$ cat src/rtl/cva5_config.sv
// cva5_config
//   Shared configuration constants for the CVA5 core slice.
//   Holds the writeback scheduler limits alongside the id width used by
//   cva5_types.
//   Ports: none (package).
package cva5_config;

  // Upper bound on the number of writeback requesters a scheduler may serve.
  localparam int MAX_NUM_UNITS = 8;

  // Default number of denials before a pending writeback unit is starved.
  localparam int WB_MAX_WAIT_DEFAULT = 7;

  // log2 of the number of in-flight instruction ids.
  localparam int LOG2_MAX_IDS = 3;

endpackage

$ cat src/rtl/cva5_types.sv
// cva5_types
//   Shared type definitions for the CVA5 core slice.
//   Ports: none (package).
//     id_t        - in-flight instruction id
//     wb_packet_t - {valid, id, data} writeback packet to the register file
package cva5_types;
  import cva5_config::*;

  typedef logic [LOG2_MAX_IDS-1:0] id_t;

  typedef struct packed {
    logic        valid;
    id_t         id;
    logic [31:0] data;
  } wb_packet_t;

endpackage

$ cat src/rtl/priority_encoder.sv
// priority_encoder
//   Encodes the index of the lowest set bit of i_vector.
//   Output is 0 when i_vector is all zeros; callers qualify with |i_vector.
//   Ports:
//     i_vector  [WIDTH]          - request vector
//     o_encoded [clog2(WIDTH)]   - index of the lowest set bit (1 bit wide when WIDTH==1)
module priority_encoder #(
  parameter int WIDTH = 4
) (
  input  logic [WIDTH-1:0]                              i_vector,
  output logic [((WIDTH == 1) ? 1 : $clog2(WIDTH))-1:0] o_encoded
);

  localparam int OUT_W = (WIDTH == 1) ? 1 : $clog2(WIDTH);

  // Scan from the top down so the lowest set index is the last one written.
  always_comb begin
    o_encoded = '0;
    for (int i = WIDTH - 1; i >= 0; i--) begin
      o_encoded = i_vector[i] ? OUT_W'(i) : o_encoded;
    end
  end

endmodule

$ cat src/rtl/writeback_rr_select.sv
// writeback_rr_select
//   Round-robin one-hot selector: grants the first requesting index at or
//   above i_ptr, wrapping past the top index back to 0.
//   Ports:
//     i_request [NUM_UNITS] - request vector (starved units)
//     i_ptr     [PTR_W]     - round-robin start index
//     o_grant   [NUM_UNITS] - one-hot grant, zero when i_request is zero
module writeback_rr_select #(
  parameter int NUM_UNITS = 5,
  parameter int PTR_W     = 3
) (
  input  logic [NUM_UNITS-1:0] i_request,
  input  logic [PTR_W-1:0]     i_ptr,
  output logic [NUM_UNITS-1:0] o_grant
);

  logic [NUM_UNITS-1:0] w_upper_mask;
  logic [NUM_UNITS-1:0] w_upper_req;
  logic [NUM_UNITS-1:0] w_src;

  // Mask of indices at or above the pointer.
  always_comb begin
    w_upper_mask = '0;
    for (int i = 0; i < NUM_UNITS; i++) begin
      w_upper_mask[i] = (i >= int'(i_ptr));
    end
  end

  assign w_upper_req = i_request & w_upper_mask;

  // No request at/above the pointer means the search wraps to index 0,
  // which is simply the lowest request in the unmasked vector.
  assign w_src = (|w_upper_req) ? w_upper_req : i_request;

  // Isolate the lowest set bit (two's-complement trick).
  assign o_grant = w_src & (~w_src + NUM_UNITS'(1'b1));

endmodule

$ cat src/rtl/writeback_scheduler.sv
// writeback_scheduler
//   Arbitrates NUM_WB_UNITS writeback requesters onto one writeback port.
//   Normal grants are fixed priority (lowest index). A unit denied MAX_WAIT
//   times becomes starved; starved units preempt and are served round-robin.
//   Ports:
//     clk          - sole clock
//     rst          - synchronous active-high reset
//     unit_done    [N]      - per-unit result pending, held until acked
//     unit_id      [N] id_t - per-unit instruction id
//     unit_rd      [N] x 32 - per-unit result data
//     unit_ack     [N]      - combinational one-hot-or-zero grant
//     wb_packet    wb_packet_t - registered {valid, id, data}, one cycle after ack
//     starve_grant - registered; high with wb_packet.valid for a starved grant
module writeback_scheduler
  import cva5_config::*;
  import cva5_types::*;
#(
  parameter int NUM_WB_UNITS = 5,
  parameter int MAX_WAIT     = WB_MAX_WAIT_DEFAULT
) (
  input  logic                    clk,
  input  logic                    rst,
  input  logic [NUM_WB_UNITS-1:0] unit_done,
  input  id_t                     unit_id [NUM_WB_UNITS],
  input  logic [31:0]             unit_rd [NUM_WB_UNITS],
  output logic [NUM_WB_UNITS-1:0] unit_ack,
  output wb_packet_t              wb_packet,
  output logic                    starve_grant
);

  localparam int PTR_W  = (NUM_WB_UNITS == 1) ? 1 : $clog2(NUM_WB_UNITS);
  localparam int WAIT_W = $clog2(MAX_WAIT + 1);

  logic [WAIT_W-1:0]       r_wait [NUM_WB_UNITS];
  logic [PTR_W-1:0]        r_rr_ptr;
  wb_packet_t              r_wb_packet;
  logic                    r_starve_grant;

  logic [NUM_WB_UNITS-1:0] w_starved;
  logic                    w_any_starved;
  logic [NUM_WB_UNITS-1:0] w_rr_grant;
  logic [NUM_WB_UNITS-1:0] w_fp_grant;
  logic [PTR_W-1:0]        w_fp_idx;
  logic [NUM_WB_UNITS-1:0] w_grant;
  logic [PTR_W-1:0]        w_grant_idx;
  logic                    w_granted;
  logic [PTR_W-1:0]        w_rr_ptr_next;

  // A unit is starved once it is pending and its wait counter has saturated.
  always_comb begin
    w_starved = '0;
    for (int i = 0; i < NUM_WB_UNITS; i++) begin
      w_starved[i] = unit_done[i] && (r_wait[i] == WAIT_W'(MAX_WAIT));
    end
  end

  assign w_any_starved = |w_starved;

  priority_encoder #(
    .WIDTH (NUM_WB_UNITS)
  ) u_fp_encoder (
    .i_vector  (unit_done),
    .o_encoded (w_fp_idx)
  );

  writeback_rr_select #(
    .NUM_UNITS (NUM_WB_UNITS),
    .PTR_W     (PTR_W)
  ) u_rr_select (
    .i_request (w_starved),
    .i_ptr     (r_rr_ptr),
    .o_grant   (w_rr_grant)
  );

  // Fixed-priority one-hot from the encoded lowest pending index.
  always_comb begin
    w_fp_grant = '0;
    if (|unit_done) begin
      w_fp_grant = NUM_WB_UNITS'(1'b1) << w_fp_idx;
    end else begin
      w_fp_grant = '0;
    end
  end

  // Final grant: reset suppresses everything, starved units preempt.
  always_comb begin
    w_grant = '0;
    if (rst) begin
      w_grant = '0;
    end else if (w_any_starved) begin
      w_grant = w_rr_grant;
    end else begin
      w_grant = w_fp_grant;
    end
  end

  assign unit_ack  = w_grant;
  assign w_granted = |w_grant;

  // Recover the granted index for the payload mux and pointer update.
  priority_encoder #(
    .WIDTH (NUM_WB_UNITS)
  ) u_grant_encoder (
    .i_vector  (w_grant),
    .o_encoded (w_grant_idx)
  );

  assign w_rr_ptr_next = (w_grant_idx == PTR_W'(NUM_WB_UNITS - 1)) ? '0
                                                                   : w_grant_idx + PTR_W'(1'b1);

  // Wait counters, round-robin pointer and the registered writeback packet.
  always_ff @(posedge clk) begin
    if (rst) begin
      for (int i = 0; i < NUM_WB_UNITS; i++) begin
        r_wait[i] <= '0;
      end
      r_rr_ptr       <= '0;
      r_wb_packet    <= '0;
      r_starve_grant <= 1'b0;
    end else begin
      for (int i = 0; i < NUM_WB_UNITS; i++) begin
        if (!unit_done[i] || w_grant[i]) begin
          r_wait[i] <= '0;
        end else if (r_wait[i] != WAIT_W'(MAX_WAIT)) begin
          r_wait[i] <= r_wait[i] + WAIT_W'(1'b1);
        end else begin
          r_wait[i] <= r_wait[i];
        end
      end

      // The pointer only moves past a unit that won through starvation.
      if (w_granted && w_any_starved) begin
        r_rr_ptr <= w_rr_ptr_next;
      end else begin
        r_rr_ptr <= r_rr_ptr;
      end

      r_wb_packet.valid <= w_granted;
      // id/data keep their last value on idle cycles.
      if (w_granted) begin
        r_wb_packet.id   <= unit_id[w_grant_idx];
        r_wb_packet.data <= unit_rd[w_grant_idx];
      end else begin
        r_wb_packet.id   <= r_wb_packet.id;
        r_wb_packet.data <= r_wb_packet.data;
      end

      r_starve_grant <= w_granted && w_any_starved;
    end
  end

  assign wb_packet    = r_wb_packet;
  assign starve_grant = r_starve_grant;

endmodule

$ cat config.mk
export PLATFORM = ihp-sg13g2
export DESIGN_NAME = writeback_scheduler
export DESIGN_NICKNAME = d
export VERILOG_FILES = /design/src/rtl/cva5_config.sv /design/src/rtl/cva5_types.sv /design/src/rtl/priority_encoder.sv /design/src/rtl/writeback_rr_select.sv /design/src/rtl/writeback_scheduler.sv
export SDC_FILE = /design/constraint.sdc
export NUM_CORES = 1
export LEC_CHECK = 0
export ABC_CLOCK_PERIOD_IN_PS = 2600
export BUFFER_PORTS_ARGS = -buffer_cell sg13g2_buf_2
export CORE_MARGIN = 25
export CORE_UTILIZATION = 33
export DETAILED_ROUTE_END_ITERATION = 10
export MAX_ROUTING_LAYER = Metal4
export PLACE_DENSITY_LB_ADDON = 0.12
export SYNTH_ARGS = -nofsm -noshare
export SYNTH_HDL_FRONTEND = slang
export SYNTH_SLANG_ARGS = --single-unit
$ cat constraint.sdc
create_clock -name clk -period 2.6 [get_ports clk]
set_input_delay 0.78 -clock clk [delete_from_list [all_inputs] [get_ports clk]]
set_output_delay 0.78 -clock clk [all_outputs]
set_load 0.02 [all_outputs]
==> flow_metrics.py <==
metrics = {
    "layout": {
        "nets": 989,
        "drive_gt1_share_pct": 35.6,
        "final_util_pct": 45.4,
        "final_area_sq_mm": 0.0105,
        "antennaDiodeCount": 0,
        "syn2layout_area_growth_pct": 35.1,
    },
    "run_status": {
        "status": "completed",
    },
    "sta": {
        "setup_viol": 0,
        "fin_crit_sh_pct": 98.7,
        "rsz0062_at_grt": "yes",
        "tns_ns": 0,
        "drv_slew": 0,
        "worst_slack_ns": 0.0344,
        "skew_ns": 0.00583,
        "drv_fanout": 0,
        "fmax_mhz": 390,
        "hold_violations": 0,
        "fin_crit_ns": 2.57,
        "whs_ns": 0.302,
        "worstMarginPinSlew_ns": 0.250,
        "max_slew_margin_pct": 90.0,
    },
    "pwr": {
        "p_leak_nw": 841,
        "ir_worst_vdd_mv": 2.43,
        "powerDensity_mw_per_mm2": 202,
    },
    "synthesis": {
        "synth_top_area_share_pct": 34.8,
        "seq_area_frac_synth_pct": 34.8,
        "ys_top_cells_by_area": "dfrbpq_1, a221oi_1, mux2_1",
        "syn_inst": 472,
        "netlist_area_sq_mm": 0.00775,
        "synthTopCellsByCount": "a221oi_1, mux2_1, dfrbpq_1",
        "synth_seq_cells": 55,
        "synthDistinctLibCells": 34,
        "ys_warn_count": 1,
        "synth.most_common_cell": "a221oi_1",
        "avgSynthCellArea_sq_um": 16.4,
        "yosysTopAreaCell": "dfrbpq_1",
        "synth_ff_type": "dfrbpq_1",
    },
    "critical_path": {
        "r2r-start": "r_rr_ptr[1]",
        "cp-startpoint": "unit_done[0]",
        "start_kind": "input port",
        "arrival_ns": 1.79,
        "crit_slowest_cell": "or2_2",
        "worstPathCellList": "buf_2, and4_2, buf_1, buf_1, nor4_1, a221oi_1, or2_2, a21oi_1, buf_2",
        "critPathMaxFanout": 5,
        "cp_top_family": "simple AND/OR/NAND/NOR gates",
        "worst-setup-path-type": "in -> out",
        "worst-path-buf-inv": 4,
        "critPathCaptureType": "output pin",
        "required_ns": 1.82,
        "cp_slowest_stage_delay_ns": 0.18,
    },
    "global_routing": {
        "grt_usage_pct": 10.7,
        "grt_first_pass_wirelength_microns": 35800,
        "grt_pass1_vias": 5006,
        "grt-ovfl-total": 0,
        "grt_max_degree": 9,
        "antenna_found_initial": 0,
    },
    "run": {
        "maxCapViolations": 0,
    },
    "placed_design": {
        "pre_cts_slack_ns": -0.0793,
        "dp_hpwl_microns": 21200,
        "place_congestion": 0.780,
        "port_buffers": 223,
        "place_area_sq_mm": 0.0101,
    },
    "floorplanning": {
        "dieHeight_microns": 203,
        "row_count": 40,
        "die_area_sq_mm": 0.0413,
        "taps": 0,
        "die_w_microns": 203,
        "coreArea_sq_mm": 0.0231,
        "start_util_pct": 33.6,
        "io_pins": 224,
    },
    "clocking": {
        "cts_sinks": 55,
        "cts_buffer_depth": 2,
        "cts_inserted_buffers": 9,
        "cts_root_buffer": "buf_8",
        "htreeDepth": 3,
        "cts_tree": "built",
        "clock_latency_ns": 0.18,
        "hold_buffers": 0,
        "clkTransAtPathRegs_ns": 0.03,
    },
    "drt": {
        "drt-pass1-iter-count": 4,
        "drcViolationCount": 0,
        "wl_microns": 24700,
        "wire_per_inst_microns": 30.7,
        "ant_nets": 0,
        "first_iter_violations": 294,
        "vias": 4622,
        "post_drt_via_cell_ratio": 5.73,
    },
    "min_path": {
        "hold_path_class": "reg -> reg",
        "holdCritStartpoint": "wb_packet[22]",
    },
}
==> worst min-delay path: cells and delay by family (launching register included) <==
family | cells | cell delay, ns
flops | 1 | 0.18
compound gates | 1 | 0.06
buf+inv | 1 | 0.03
==> cell type report <==
cell class	count	area [sq um]
fill	1466	12600
multi-input combinational	322	3990
timing repair buffer	320	2930
sequential	55	2690
tie	55	399
inverter	44	241
clock buffer	9	212
clock inverter	1	5.44
==> flip-flops by register name, summed over array words and instances (netlist names) <==
name	cells
starve_grant	1
wb_packet	36
r_rr_ptr	3
r_wait	15
==> report_power, final <==
group | switching (mW) | internal, mW
combinational | 0.199 | 0.219
clock | 0.209 | 0.256
sequential | 0.0205 | 1.21
==> per-layer routing <==
metal | vias up | wire [microns] | global-route usage [%]
Metal1 | 2412 | - | -
Metal2 | 2117 | 12400 | 18.0
Metal3 | 93 | 11800 | 13.3
Metal4 | 0 | 528 | 0.159
Metal5 | - | 0 | -
==> placed cells by master (no fill, tap or decap) <==
cell type  instances
buf_4              5
nand3b_1           6
nor2_1            25
and4_2             4
a21o_1             6
buf_8             17
nand3_1            7
o21ai_1           19
and4_1             1
buf_1             64
and3_1             2
or3_1              1
nand2b_1           3
nor2_2             2
nor2b_1            4
a21oi_1           19
nand2_1           45
buf_2            243
a21oi_2            1
or2_2              2
a221oi_1          73
tiehi             55
mux2_2            11
nor4_2             1
inv_2              1
mux2_1            57
nor4_1             5
and2_1             3
a22oi_1            7
or4_1              2
inv_1             44
nor3_1             9
nand4_1            7
dfrbpq_1          55
==> final timing paths <==
kind	to	slack (ns)	depth (start not counted)
worst min register to register	wb_packet[22]	0.30	2
worst max-delay path	unit_ack[3]	0.03	9
worst min-delay path	wb_packet[22]	0.30	2
worst max register to register	wb_packet[14]	0.46	13
==> per-stage QoR <==
step,std cells,total power [mW]
global route,806,2.21
global placement,787,1.66
finish,806,2.11
detailed placement,788,1.66
CTS,798,2.14
floorplan,526,1.48
==> repair_timing <==
item	in CTS	in global routing
endpoints found under the setup margin	0	8
gates resized for setup	0	14
setup buffers	0	9
==> cell families after synthesis <==
logic type / share of synthesized area, %
compound gates: 20.3
simple gates: 14.8
mux: 16.2
buf+inv: 13.9
flops: 34.8
other cells: 0.0936
(Power assumes the default switching activity.)
